[src/rtl/pcie_tx_sched_pkg.sv]
// Shared types and default periods for the PCIe TX ordered-set scheduler.
package pcie_tx_sched_pkg;

    typedef enum logic [2:0] {
        IDL   = 3'd0,
        TS1   = 3'd1,
        TS2   = 3'd2,
        FTS   = 3'd3,
        SKP   = 3'd4,
        EIEOS = 3'd5,
        EIOS  = 3'd6,
        DATA  = 3'd7
    } os_type_e;

    typedef enum logic [1:0] {
        StActive = 2'd0,
        StData   = 2'd1,
        StEidle  = 2'd2
    } sched_state_e;

    localparam int unsigned SKP_PERIOD_G12_DEF = 295;
    localparam int unsigned SKP_PERIOD_G34_DEF = 370;
    localparam int unsigned EIEOS_PERIOD_DEF   = 32;

endpackage

[src/rtl/pcie_tx_os_scheduler_if.sv]
// Request/slot bus between the LTSSM-side requesters, the serializer and the scheduler.
interface pcie_tx_os_scheduler_if;
    import pcie_tx_sched_pkg::*;

    logic        rate_gen34;
    logic        in_l0;
    logic        slot_rdy;
    logic        ts_req;
    logic        ts_type;
    logic [15:0] ts_num;
    logic        fts_req;
    logic [7:0]  n_fts;
    logic        eios_req;
    logic        data_req;
    logic        data_last;

    logic        os_valid;
    os_type_e    os_type;
    logic        ts_done;
    logic        fts_done;
    logic        eios_done;
    logic [15:0] ts_sent_cnt;
    logic [1:0]  skp_pending;
    logic        elec_idle;

    modport master (
        output rate_gen34, in_l0, slot_rdy, ts_req, ts_type, ts_num, fts_req, n_fts,
               eios_req, data_req, data_last,
        input  os_valid, os_type, ts_done, fts_done, eios_done, ts_sent_cnt, skp_pending,
               elec_idle
    );

    modport slave (
        input  rate_gen34, in_l0, slot_rdy, ts_req, ts_type, ts_num, fts_req, n_fts,
               eios_req, data_req, data_last,
        output os_valid, os_type, ts_done, fts_done, eios_done, ts_sent_cnt, skp_pending,
               elec_idle
    );

endinterface

[src/rtl/pcie_skp_period_timer.sv]
// SKP interval timer: rate/L0 period select, slot counter and saturating pending count.
module pcie_skp_period_timer #(
    parameter int unsigned SKP_PERIOD_G12_L0  = 295,
    parameter int unsigned SKP_PERIOD_G12_NL0 = 295,
    parameter int unsigned SKP_PERIOD_G34_L0  = 370,
    parameter int unsigned SKP_PERIOD_G34_NL0 = 370
) (
    input  logic       clk,
    input  logic       rst_n,
    input  logic       rate_gen34_i,
    input  logic       in_l0_i,
    input  logic       en_i,
    input  logic       clr_i,
    input  logic       dec_i,
    output logic [1:0] pending_o
);

    logic [15:0] cnt_q, cnt_d, last_slot;
    logic [1:0]  pend_q, pend_d;
    logic        wrap;

    always_comb begin
        unique case ({rate_gen34_i, in_l0_i})
            2'b00: last_slot = 16'(SKP_PERIOD_G12_NL0 - 1);
            2'b01: last_slot = 16'(SKP_PERIOD_G12_L0 - 1);
            2'b10: last_slot = 16'(SKP_PERIOD_G34_NL0 - 1);
            2'b11: last_slot = 16'(SKP_PERIOD_G34_L0 - 1);
        endcase

        // >= keeps the wrap safe when in_l0 shortens the period mid-count
        wrap  = en_i && (cnt_q >= last_slot);
        cnt_d = cnt_q;
        if (en_i) begin
            cnt_d = wrap ? 16'd0 : cnt_q + 16'd1;
        end

        pend_d = pend_q;
        if (wrap && !dec_i && (pend_q != 2'd3)) begin
            pend_d = pend_q + 2'd1;
        end else if (!wrap && dec_i && (pend_q != 2'd0)) begin
            pend_d = pend_q - 2'd1;
        end

        if (clr_i) begin
            cnt_d  = 16'd0;
            pend_d = 2'd0;
        end
    end

    always_ff @(posedge clk or negedge rst_n) begin
        if (!rst_n) begin
            cnt_q  <= 16'd0;
            pend_q <= 2'd0;
        end else begin
            cnt_q  <= cnt_d;
            pend_q <= pend_d;
        end
    end

    assign pending_o = pend_q;

endmodule

[src/rtl/pcie_tx_os_scheduler.sv]
// Per-slot ordered-set arbiter for the PCIe TX path; picks one OS per slot_rdy and
// inserts SKP/EIEOS on their periods.
module pcie_tx_os_scheduler
    import pcie_tx_sched_pkg::*;
#(
    parameter int unsigned SKP_PERIOD_G12_L0  = SKP_PERIOD_G12_DEF,
    parameter int unsigned SKP_PERIOD_G12_NL0 = SKP_PERIOD_G12_DEF,
    parameter int unsigned SKP_PERIOD_G34_L0  = SKP_PERIOD_G34_DEF,
    parameter int unsigned SKP_PERIOD_G34_NL0 = SKP_PERIOD_G34_DEF,
    parameter int unsigned EIEOS_PERIOD       = EIEOS_PERIOD_DEF
) (
    input  logic                  clk,
    input  logic                  rst_n,
    pcie_tx_os_scheduler_if.slave bus
);

    localparam logic [15:0] EIEOS_LAST = 16'(EIEOS_PERIOD);

    sched_state_e state_q, state_d;
    logic        ts_active_q, ts_active_d, fts_active_q, fts_active_d;
    logic [15:0] ts_left_q, ts_left_d, ts_sent_q, ts_sent_d;
    logic        ts_kind_q, ts_kind_d;
    logic [7:0]  fts_left_q, fts_left_d;
    logic [15:0] eieos_cnt_q, eieos_cnt_d;
    logic        eieos_due_q, eieos_due_d;
    logic        rate_q;
    logic        os_valid_q, os_valid_d, elec_idle_q, elec_idle_d;
    os_type_e    os_type_q, os_type_d;
    logic        ts_done_q, ts_done_d, fts_done_q, fts_done_d, eios_done_q, eios_done_d;

    logic        acc_ts, acc_fts, cur_ts_act, cur_fts_act, cur_due, cur_ts_kind;
    logic [15:0] cur_ts_left, cur_ts_sent, cur_ecnt;
    logic [7:0]  cur_fts_left;
    logic        skp_en, skp_clr, skp_dec;
    logic [1:0]  skp_pending;

    pcie_skp_period_timer #(
        .SKP_PERIOD_G12_L0  (SKP_PERIOD_G12_L0),
        .SKP_PERIOD_G12_NL0 (SKP_PERIOD_G12_NL0),
        .SKP_PERIOD_G34_L0  (SKP_PERIOD_G34_L0),
        .SKP_PERIOD_G34_NL0 (SKP_PERIOD_G34_NL0)
    ) u_skp_timer (
        .clk          (clk),
        .rst_n        (rst_n),
        .rate_gen34_i (bus.rate_gen34),
        .in_l0_i      (bus.in_l0),
        .en_i         (skp_en),
        .clr_i        (skp_clr),
        .dec_i        (skp_dec),
        .pending_o    (skp_pending)
    );

    assign skp_en = bus.slot_rdy && (state_q != StEidle);

    always_comb begin
        state_d      = state_q;
        ts_active_d  = ts_active_q;
        ts_left_d    = ts_left_q;
        ts_sent_d    = ts_sent_q;
        ts_kind_d    = ts_kind_q;
        fts_active_d = fts_active_q;
        fts_left_d   = fts_left_q;
        eieos_cnt_d  = eieos_cnt_q;
        eieos_due_d  = eieos_due_q;
        elec_idle_d  = elec_idle_q;
        os_valid_d   = 1'b0;
        os_type_d    = IDL;
        ts_done_d    = 1'b0;
        fts_done_d   = 1'b0;
        eios_done_d  = 1'b0;
        skp_dec      = 1'b0;
        skp_clr      = (bus.rate_gen34 != rate_q);

        // An accepted burst is visible to the arbitration of its own acceptance slot
        acc_ts       = bus.slot_rdy && bus.ts_req && !ts_active_q;
        acc_fts      = bus.slot_rdy && bus.fts_req && !fts_active_q;
        cur_ts_act   = ts_active_q || (acc_ts && (bus.ts_num != 16'd0));
        cur_fts_act  = fts_active_q || (acc_fts && (bus.n_fts != 8'd0));
        cur_ts_left  = acc_ts ? bus.ts_num : ts_left_q;
        cur_ts_sent  = acc_ts ? 16'd0 : ts_sent_q;
        cur_ts_kind  = acc_ts ? bus.ts_type : ts_kind_q;
        cur_fts_left = acc_fts ? bus.n_fts : fts_left_q;
        cur_ecnt     = acc_ts ? 16'd0 : eieos_cnt_q;
        cur_due      = bus.rate_gen34 && (eieos_due_q || (acc_ts && (bus.ts_num != 16'd0)));

        if (bus.slot_rdy) begin
            ts_active_d  = cur_ts_act;
            ts_left_d    = cur_ts_left;
            ts_sent_d    = cur_ts_sent;
            ts_kind_d    = cur_ts_kind;
            fts_active_d = cur_fts_act;
            fts_left_d   = cur_fts_left;
            eieos_cnt_d  = cur_ecnt;
            eieos_due_d  = cur_due;
            ts_done_d    = acc_ts && (bus.ts_num == 16'd0);
            fts_done_d   = acc_fts && (bus.n_fts == 8'd0);

            if (state_q == StData) begin
                os_valid_d = 1'b1;
                if (bus.data_req) begin
                    os_type_d = DATA;
                    if (bus.data_last) begin
                        state_d = StActive;
                    end
                end
            end else if ((state_q != StEidle) || bus.ts_req || bus.fts_req) begin
                os_valid_d  = 1'b1;
                elec_idle_d = 1'b0;
                state_d     = StActive;
                if (bus.eios_req) begin
                    // Electrical idle abandons any burst in flight
                    os_type_d    = EIOS;
                    eios_done_d  = 1'b1;
                    elec_idle_d  = 1'b1;
                    state_d      = StEidle;
                    skp_clr      = 1'b1;
                    ts_active_d  = 1'b0;
                    fts_active_d = 1'b0;
                end else if (skp_pending != 2'd0) begin
                    os_type_d = SKP;
                    skp_dec   = 1'b1;
                end else if (cur_due && cur_ts_act) begin
                    os_type_d   = EIEOS;
                    eieos_due_d = 1'b0;
                end else if (cur_fts_act) begin
                    os_type_d  = FTS;
                    fts_left_d = cur_fts_left - 8'd1;
                    if (cur_fts_left == 8'd1) begin
                        fts_active_d = 1'b0;
                        fts_done_d   = 1'b1;
                    end
                end else if (cur_ts_act) begin
                    os_type_d   = cur_ts_kind ? TS2 : TS1;
                    ts_left_d   = cur_ts_left - 16'd1;
                    ts_sent_d   = cur_ts_sent + 16'd1;
                    eieos_cnt_d = cur_ecnt + 16'd1;
                    if (cur_ecnt + 16'd1 == EIEOS_LAST) begin
                        eieos_cnt_d = 16'd0;
                        eieos_due_d = 1'b1;
                    end
                    if (cur_ts_left == 16'd1) begin
                        ts_active_d = 1'b0;
                        ts_done_d   = 1'b1;
                    end
                end else if (bus.data_req) begin
                    os_type_d = DATA;
                    if (!bus.data_last) begin
                        state_d = StData;
                    end
                end
            end
        end

        if (!bus.rate_gen34) begin
            eieos_due_d = 1'b0;
            eieos_cnt_d = 16'd0;
        end
    end

    always_ff @(posedge clk or negedge rst_n) begin
        if (!rst_n) begin
            state_q      <= StActive;
            ts_active_q  <= 1'b0;
            ts_left_q    <= 16'd0;
            ts_sent_q    <= 16'd0;
            ts_kind_q    <= 1'b0;
            fts_active_q <= 1'b0;
            fts_left_q   <= 8'd0;
            eieos_cnt_q  <= 16'd0;
            eieos_due_q  <= 1'b0;
            rate_q       <= 1'b0;
            os_valid_q   <= 1'b0;
            os_type_q    <= IDL;
            ts_done_q    <= 1'b0;
            fts_done_q   <= 1'b0;
            eios_done_q  <= 1'b0;
            elec_idle_q  <= 1'b0;
        end else begin
            state_q      <= state_d;
            ts_active_q  <= ts_active_d;
            ts_left_q    <= ts_left_d;
            ts_sent_q    <= ts_sent_d;
            ts_kind_q    <= ts_kind_d;
            fts_active_q <= fts_active_d;
            fts_left_q   <= fts_left_d;
            eieos_cnt_q  <= eieos_cnt_d;
            eieos_due_q  <= eieos_due_d;
            rate_q       <= bus.rate_gen34;
            os_valid_q   <= os_valid_d;
            os_type_q    <= os_type_d;
            ts_done_q    <= ts_done_d;
            fts_done_q   <= fts_done_d;
            eios_done_q  <= eios_done_d;
            elec_idle_q  <= elec_idle_d;
        end
    end

    assign bus.os_valid    = os_valid_q;
    assign bus.os_type     = os_type_q;
    assign bus.ts_done     = ts_done_q;
    assign bus.fts_done    = fts_done_q;
    assign bus.eios_done   = eios_done_q;
    assign bus.ts_sent_cnt = ts_sent_q;
    assign bus.skp_pending = skp_pending;
    assign bus.elec_idle   = elec_idle_q;

endmodule

[src/flat_wrapper.sv]
// flat-port wrapper written by rule: the top's interface ports become plain ports
module pcie_tx_os_scheduler_flat import pcie_tx_sched_pkg::*;
#(
    parameter int unsigned SKP_PERIOD_G12_L0  = SKP_PERIOD_G12_DEF,
    parameter int unsigned SKP_PERIOD_G12_NL0 = SKP_PERIOD_G12_DEF,
    parameter int unsigned SKP_PERIOD_G34_L0  = SKP_PERIOD_G34_DEF,
    parameter int unsigned SKP_PERIOD_G34_NL0 = SKP_PERIOD_G34_DEF,
    parameter int unsigned EIEOS_PERIOD       = EIEOS_PERIOD_DEF
)
  (clk, rst_n, bus_rate_gen34, bus_in_l0, bus_slot_rdy, bus_ts_req, bus_ts_type, bus_ts_num, bus_fts_req, bus_n_fts, bus_eios_req, bus_data_req, bus_data_last, bus_os_valid, bus_os_type, bus_ts_done, bus_fts_done, bus_eios_done, bus_ts_sent_cnt, bus_skp_pending, bus_elec_idle);
  pcie_tx_os_scheduler_if bus_i ();
  input  logic clk;
  input  logic rst_n;
  input wire logic [$bits(bus_i.rate_gen34)-1:0] bus_rate_gen34;
  input wire logic [$bits(bus_i.in_l0)-1:0] bus_in_l0;
  input wire logic [$bits(bus_i.slot_rdy)-1:0] bus_slot_rdy;
  input wire logic [$bits(bus_i.ts_req)-1:0] bus_ts_req;
  input wire logic [$bits(bus_i.ts_type)-1:0] bus_ts_type;
  input wire logic [$bits(bus_i.ts_num)-1:0] bus_ts_num;
  input wire logic [$bits(bus_i.fts_req)-1:0] bus_fts_req;
  input wire logic [$bits(bus_i.n_fts)-1:0] bus_n_fts;
  input wire logic [$bits(bus_i.eios_req)-1:0] bus_eios_req;
  input wire logic [$bits(bus_i.data_req)-1:0] bus_data_req;
  input wire logic [$bits(bus_i.data_last)-1:0] bus_data_last;
  output wire logic [$bits(bus_i.os_valid)-1:0] bus_os_valid;
  output wire logic [$bits(bus_i.os_type)-1:0] bus_os_type;
  output wire logic [$bits(bus_i.ts_done)-1:0] bus_ts_done;
  output wire logic [$bits(bus_i.fts_done)-1:0] bus_fts_done;
  output wire logic [$bits(bus_i.eios_done)-1:0] bus_eios_done;
  output wire logic [$bits(bus_i.ts_sent_cnt)-1:0] bus_ts_sent_cnt;
  output wire logic [$bits(bus_i.skp_pending)-1:0] bus_skp_pending;
  output wire logic [$bits(bus_i.elec_idle)-1:0] bus_elec_idle;
  assign bus_i.rate_gen34 = bus_rate_gen34;
  assign bus_i.in_l0 = bus_in_l0;
  assign bus_i.slot_rdy = bus_slot_rdy;
  assign bus_i.ts_req = bus_ts_req;
  assign bus_i.ts_type = bus_ts_type;
  assign bus_i.ts_num = bus_ts_num;
  assign bus_i.fts_req = bus_fts_req;
  assign bus_i.n_fts = bus_n_fts;
  assign bus_i.eios_req = bus_eios_req;
  assign bus_i.data_req = bus_data_req;
  assign bus_i.data_last = bus_data_last;
  assign bus_os_valid = bus_i.os_valid;
  assign bus_os_type = bus_i.os_type;
  assign bus_ts_done = bus_i.ts_done;
  assign bus_fts_done = bus_i.fts_done;
  assign bus_eios_done = bus_i.eios_done;
  assign bus_ts_sent_cnt = bus_i.ts_sent_cnt;
  assign bus_skp_pending = bus_i.skp_pending;
  assign bus_elec_idle = bus_i.elec_idle;
  pcie_tx_os_scheduler #(.SKP_PERIOD_G12_L0(SKP_PERIOD_G12_L0), .SKP_PERIOD_G12_NL0(SKP_PERIOD_G12_NL0), .SKP_PERIOD_G34_L0(SKP_PERIOD_G34_L0), .SKP_PERIOD_G34_NL0(SKP_PERIOD_G34_NL0), .EIEOS_PERIOD(EIEOS_PERIOD)) u_core (.clk(clk), .rst_n(rst_n), .bus(bus_i));
endmodule
[config.mk]
export PLATFORM = ihp-sg13g2
export DESIGN_NAME = pcie_tx_os_scheduler_flat
export DESIGN_NICKNAME = d
export VERILOG_FILES = /design/src/rtl/pcie_tx_sched_pkg.sv /design/src/rtl/pcie_tx_os_scheduler_if.sv /design/src/rtl/pcie_skp_period_timer.sv /design/src/rtl/pcie_tx_os_scheduler.sv /design/src/flat_wrapper.sv
export SDC_FILE = /design/constraint.sdc
export NUM_CORES = 1
export LEC_CHECK = 0
export BUFFER_PORTS_ARGS = -buffer_cell sg13g2_buf_4
export CORE_ASPECT_RATIO = 1.2
export CORE_MARGIN = 20
export CORE_UTILIZATION = 60
export DETAILED_ROUTE_END_ITERATION = 6
export PLACE_DENSITY_LB_ADDON = 0.1
export SYNTH_ARGS = -nofsm -noshare
export SYNTH_HDL_FRONTEND = slang
export SYNTH_SLANG_ARGS = --single-unit
[constraint.sdc]
create_clock -name clk -period 1.9 [get_ports clk]
set_input_delay 0.19 -clock clk [delete_from_list [all_inputs] [get_ports clk]]
set_output_delay 0.19 -clock clk [all_outputs]
set_load 0.03 [all_outputs]
==> results of run 1 <==
sequential cells by signal, indices dropped and copies added (netlist names), 2 cells and up:
name	cells
u_core.bus.ts_sent_cnt	16
u_core.eieos_cnt_q	16
u_core.ts_left_q	16
u_core.u_skp_timer.cnt_q	16
u_core.fts_left_q	8
u_core.bus.os_type	3
u_core.state_q	2
u_core.u_skp_timer.pending_o	2
cells in the mapped netlist, types with 13 or more instances:
library cell,instances
dfrbpq_1,89
o21ai_1,69
nand2_1,62
nor2_1,55
a21oi_1,47
buf_1,37
nand3_1,37
inv_1,33
nand4_1,33
nor4_1,24
xor2_1,23
nor3_1,22
a21o_1,18
nand3b_1,18
and2_1,17
mux2_1,17
xnor2_1,13
cell usage in the layout, fill, tap and decap left out, types with 4 or more instances in the layout:
cell	n
nor3_1	22
nor4_2	11
nand2b_1	12
a21oi_1	47
nor2_1	55
or4_1	6
buf_2	7
nand2_1	62
or3_1	4
buf_4	62
and2_1	17
nand3b_1	18
dfrbpq_1	89
and4_1	7
buf_16	16
buf_1	79
xnor2_1	13
o21ai_1	69
or2_1	8
and3_1	12
nor4_1	24
a221oi_1	6
a22oi_1	12
nand4_1	33
nor2b_1	9
inv_1	40
nor3_2	4
a21o_1	18
mux2_1	17
xor2_1	23
nand3_1	37
tightest hold or removal path: stages:
cell	delay, ns
buf_4	0.07
nand3b_1	0.07
o21ai_1	0.05
area by class of cell:
type	count	area, µm²
sequential	89	4360
clock inverter	7	38.1
clock buffer	17	749
timing repair buffer	148	1540
inverter	33	180
fill	825	4910
multi-input combinational	551	5740
layer usage:
metal,vias to the layer above,wire length [µm],global-route usage [%]
Metal5,-,0,0
Metal4,0,979,0.123
Metal3,214,9320,14.5
Metal2,2746,12300,28.8
Metal1,2891,-,-
kinds of logic (layout without fill, tap and decap cells):
group | count (synthesis) | count (layout)
compound gates | 152 | 152
xor+xnor | 36 | 36
mux | 17 | 17
buf+inv | 86 | 205
flops | 89 | 89
simple gates | 346 | 346
power by group through the flow:
stage,clock network [mW],registers [mW],logic (mW)
after floorplan,0,2.86,0.420
after global placement,0,2.87,0.642
after detailed placement,0,2.87,0.663
after CTS,1.89,2.85,0.666
after global routing,1.96,2.87,0.741
final,1.87,2.86,0.675
worst max-delay path by stage:
stage,endpoint,slack [ns],depth (start not counted),from
global placement,u_core.ts_left_q[12],0.09,9,bus_slot_rdy
detailed placement,u_core.ts_left_q[12],0.06,9,bus_slot_rdy
finish,u_core.bus.ts_sent_cnt[9],0.09,9,u_core.ts_active_q
floorplan,u_core.ts_left_q[11],0.27,9,u_core.u_skp_timer.pending_o[0]
CTS,u_core.fts_left_q[1],0.15,8,u_core.state_q[0]
global route,u_core.ts_left_q[12],0.004,9,u_core.state_q[1]
timing repair:
| action | 4_1_cts | 5_1_grt |
|---|---|---|
| hold endpoints to repair | 0 | 0 |
| setup buffers | 0 | 4 |
| gates resized for setup | 0 | 1 |
| setup endpoints to repair | 0 | 9 |
==> results.yml, run 1 <==
grt:
  grt_first_pass_wirelength_um: 36400
  antenna_found_initial: 0
  grt.overflow.total: 0
  grt_max_degree: 17
  track_usage_pct: 10.4
  grt_pass1_vias: 5659
setup_path:
  reg2reg_slack_ns: 0.09
  crit_path_cell_trace: "nand3b_1, a221oi_1, buf_4, nor4_2, buf_2, buf_1, o21ai_1, a22oi_1, inv_1"
  critical_path.slowest_cell: "a221oi_1"
  max_stage_delay_ns: 0.52
  worstSetupPathType: "flop to flop"
  path_delay_family: "compound AO/OA/AOI/OAI gates"
  cp.required_ns: 2.08
  cp_max_fo: 6
  end_kind: "flop"
  cp-start-kind: "flop"
  worstPathArrival_ns: 2.00
  timing.rr.start: "u_core.ts_active_q"
  reg2reg_depth: 9
  critPathBufInv: 4
  r2r_end: "u_core.bus.ts_sent_cnt[9]"
detailed_routing:
  dr.pass1.iters: 5
  drt_wl_total_um: 22600
  drtIter0Drc: 446
  dr_total_vias: 5851
  route.antenna.remaining_nets: 0
  drcViolationCount: 0
  wl_per_cell_um: 26.7
  routed_via_density: 6.92
logic_synthesis:
  postSynthAreaPerCell_um2: 14.8
  synth_ff_type: "dfrbpq_1"
  yosys.area.top_type: "dfrbpq_1"
  ys_types: 33
  synthSimpleGateAreaFrac_pct: 31.7
  synth_top_cells_by_area: "dfrbpq_1 41%, o21ai_1 5.8%, nand2_1 4.2%"
  syn_area_um2: 10700
  synth_xor_area_share_pct: 4.87
  yosysWarnings: 1
  synthMuxAreaShare_pct: 2.87
  synth_compound_gate_area_share_pct: 14.0
  synth_comb_area_leader: "simple AND/OR/NAND/NOR gates"
  synth_nets: 761
  yosysSeqAreaShare_pct: 40.6
  synth-seq-cells: 89
  syn_inst: 726
  synth_top_area_share_pct: 40.6
finish:
  area_growth_pct: 17.4
  finish.utilization_pct: 72.0
  final_area_um2: 12600
  drive_gt1_share_pct: 12.5
  fin_cells: 845
  nets: 875
  num_antenna_cells: 0
power_and_ir_drop:
  switching_share_pct: 20.6
  leakagePower_nw: 385
  internal_power_mw: 4.29
  p_seq_share_pct: 52.9
  p_clk_share_pct: 34.6
  powerDensity_nw_per_um2: 429
  vdd_drop_max_mv: 7.54
  pwr-share-comb_pct: 12.5
  total_power_mw: 5.40
  p_sw_mw: 1.11
timing:
  fmax_mhz: 552
  fin_crit_sh_pct: 95.4
  fin_ws_ns: 0.0882
  fanout_violations: 1
  hold_viol: 0
  finalMaxSlewViolations: 0
  tightest_slew_ns: 0.538
  hold_ws_ns: 0.115
  finalCriticalPeriod_ns: 1.81
  rsz0062_at_grt: "false"
  setup_viol: 0
  fin_worst_skew_ns: 0.00738
  finalSetupTns_ns: 0
  slew_headroom_pct: 78.5
die:
  start_util_pct: 61.3
  dieArea_um2: 30200
  core-area_um2: 17500
  nWellTaps: 0
  row_count: 38
  die-height_um: 187
  die_x_um: 162
  pin_count: 61
clock_tree:
  clock_path_buffers: 2
  clk_latency_ns: 0.30
  h-tree-depth: 4
  clockRootBuffer: "buf_8"
  postCtsHoldBufs: 0
  cts_tree: "built"
  cts.sinks: 89
  clkSlewWorstSetupHoldPaths_ns: 0.03
  cts_buffers: 17
worst_hold_path:
  whs_path_depth: 3
  hold_start: "bus_data_last"
  holdPathEnd: "u_core.state_q[0]"
  hold_path.class: "input pin to flop"
place:
  placed_cell_area_um2: 11800
  post-place-ws_ns: 0.0628
  dp_cells: 817
  dp_hpwl_um: 17300
  port_buffers: 59
  gp_congestion: 0.528
run_status:
  outcome: "finished with violations"
  violations: "max-fanout violations"
flow_run:
  cap_violations: 0
No activity file was read; power rests on OpenSTA's default activity.
==> run 2, diff against run 1 <==
==> constraint.sdc (replaced) <==
create_clock -name clk -period 1.9 [get_ports clk]
set_input_delay 0.095 -clock clk [delete_from_list [all_inputs] [get_ports clk]]
set_output_delay 0.095 -clock clk [all_outputs]
set_load 0.03 [all_outputs]
==> run 2 against run 1 <==
The run still ends with max-fanout violations unresolved. Fmax increased by 1.3%. Sequential power about the same. Power increased by 0.14%. Non-clock buffer count decreased by 8.
==> results.yml, run 2 (synthesis gave the netlist of run 1 again) <==
worst_hold_path:
  hold_path.class: "input pin to flop"
  holdPathEnd: "u_core.bus.os_type[1]"
  whs_path_depth: 3
  hold_start: "bus_data_req"
setup_path:
  cp_max_fo: 6
  cp-start-kind: "flop"
  timing.rr.start: "u_core.ts_active_q"
  reg2reg_slack_ns: 0.11
  worstSetupPathType: "flop to flop"
  end_kind: "flop"
  r2r_end: "u_core.ts_left_q[11]"
  cp.required_ns: 2.07
  worstPathArrival_ns: 1.95
  reg2reg_depth: 8
detailed_routing:
  drcViolationCount: 0
  topRoutingLayerUsed: "Metal5"
  metal4WireLength_um: 1280
  route.antenna.remaining_nets: 0
  wl_metal3_um: 9290
  drtIter0Drc: 445
  drt-metal2-wl_um: 12300
  dr_total_vias: 5892
  routed_via_density: 7.04
  wl_per_cell_um: 27.3
  dr.pass1.iters: 5
  drt_wl_total_um: 22900
finish:
  fillCellCount: 828
  drive_gt1_share_pct: 12.3
  area_growth_pct: 16.9
  num_antenna_cells: 0
  multiInputGateArea_um2: 5750
  final_common_cell: "dfrbpq_1"
  nets: 867
  mostFrequentLayoutCells: "89 x dfrbpq_1, 73 x buf_1, 69 x o21ai_1, 62 x nand2_1, 60 x buf_4"
  seq_area_um2: 4360
place:
  gp_congestion: 0.526
  dp_hpwl_um: 17500
  port_buffers: 59
grt:
  track_usage_pct: 10.4
  grt_first_pass_wirelength_um: 36600
  grt_pass1_vias: 5577
  grt_max_degree: 17
  antenna_found_initial: 0
  grt.overflow.total: 0
timing:
  fin_worst_skew_ns: 0.00497
  hold_viol: 0
  finalMaxSlewViolations: 0
  setup_viol: 0
  finalCriticalPeriod_ns: 1.79
  fmax_mhz: 559
  fin_crit_sh_pct: 94.1
  rsz0062_at_grt: "false"
  slew_headroom_pct: 85.9
  tightest_slew_ns: 0.354
  fanout_violations: 1
  finalSetupTns_ns: 0
die:
  core-area_um2: 17500
  die-height_um: 187
  nWellTaps: 0
  start_util_pct: 61.3
  die_x_um: 162
  dieArea_um2: 30200
  row_count: 38
  pin_count: 61
power_and_ir_drop:
  vdd_drop_max_mv: 6.80
  powerDensity_nw_per_um2: 431
  leakagePower_nw: 385
  total_power_mw: 5.41
run_status:
  violations: "max-fanout violations"
  outcome: "finished with violations"
clock_tree:
  h-tree-depth: 4
  clk_latency_ns: 0.30
  cts_tree: "built"
  clkSlewWorstSetupHoldPaths_ns: 0.03
  cts_setup_buffers: 0
  clockRootBuffer: "buf_8"
  clock_path_buffers: 2
  cts.sinks: 89
  cts_buffers: 17
flow_run:
  cap_violations: 0
==> run 2: layer usage <==
layer	up-vias	global-route usage, %
Metal5	-	0
Metal4	5	0.0154
Metal3	242	14.6
Metal2	2762	29.1
Metal1	2883	-
==> run 2: worst max path at each step <==
| stage | start | endpoint | slack, ns | cells after the start |
|---|---|---|---|---|
| 3_3_place_gp | bus_ts_num[8] | u_core.ts_left_q[8] | 0.14 | 10 |
| 3_5_place_dp | bus_ts_num[8] | u_core.ts_left_q[8] | 0.08 | 10 |
| 5_1_grt | u_core.ts_active_q | u_core.eieos_cnt_q[9] | 0.006 | 9 |
| 2_1_floorplan | u_core.u_skp_timer.pending_o[0] | u_core.ts_left_q[11] | 0.27 | 9 |
| 6_report | u_core.ts_active_q | u_core.ts_left_q[11] | 0.11 | 8 |
| 4_1_cts | u_core.state_q[1] | u_core.u_skp_timer.cnt_q[13] | 0.14 | 10 |
==> run 2: area by class of cell <==
class / instances / area share, %
multi-input cells: 551 / 45.8
flip-flops and latches: 89 / 34.8
repair buffers: 140 / 11.7
clock buffers: 17 / 5.97
inverters: 33 / 1.43
clock inverters: 7 / 0.304
==> run 2: stage by stage <==
step                      std cells  worst slack [ns]  instance area, µm²  util, %  hold WS, ns
after floorplan                 726             0.274               10700        -        0.127
after global placement          812             0.137               11700     67.0        0.286
after detailed placement        812            0.0755               11700     67.0        0.289
after CTS                       837             0.139               12500     71.6      0.00276
after global routing            837           0.00590               12500     71.6       0.0190
final                           837             0.112               12500     71.6       0.0245
==> run 2: worst max-delay path: stages, from the launching register on <==
cell      delay [ns]
dfrbpq_1        0.18
nand3b_1        0.28
nor4_1          0.30
nor2_1          0.11
nor4_2          0.30
buf_1           0.21
nand2_1         0.09
xor2_1          0.11
o21ai_1         0.09
==> run 2: timing repair <==
action,in CTS,in global routing
gates resized for setup,0,1
hold buffers,1,0
hold endpoints to repair,4,0
endpoints found under the setup margin,0,1
==> run 2: where the power goes <==
| part | internal (mW) | switching [mW] | total [mW] |
|---|---|---|---|
| clock | 1.27 | 0.607 | 1.88 |
| combinational | 0.279 | 0.397 | 0.676 |
| sequential | 2.74 | 0.118 | 2.86 |
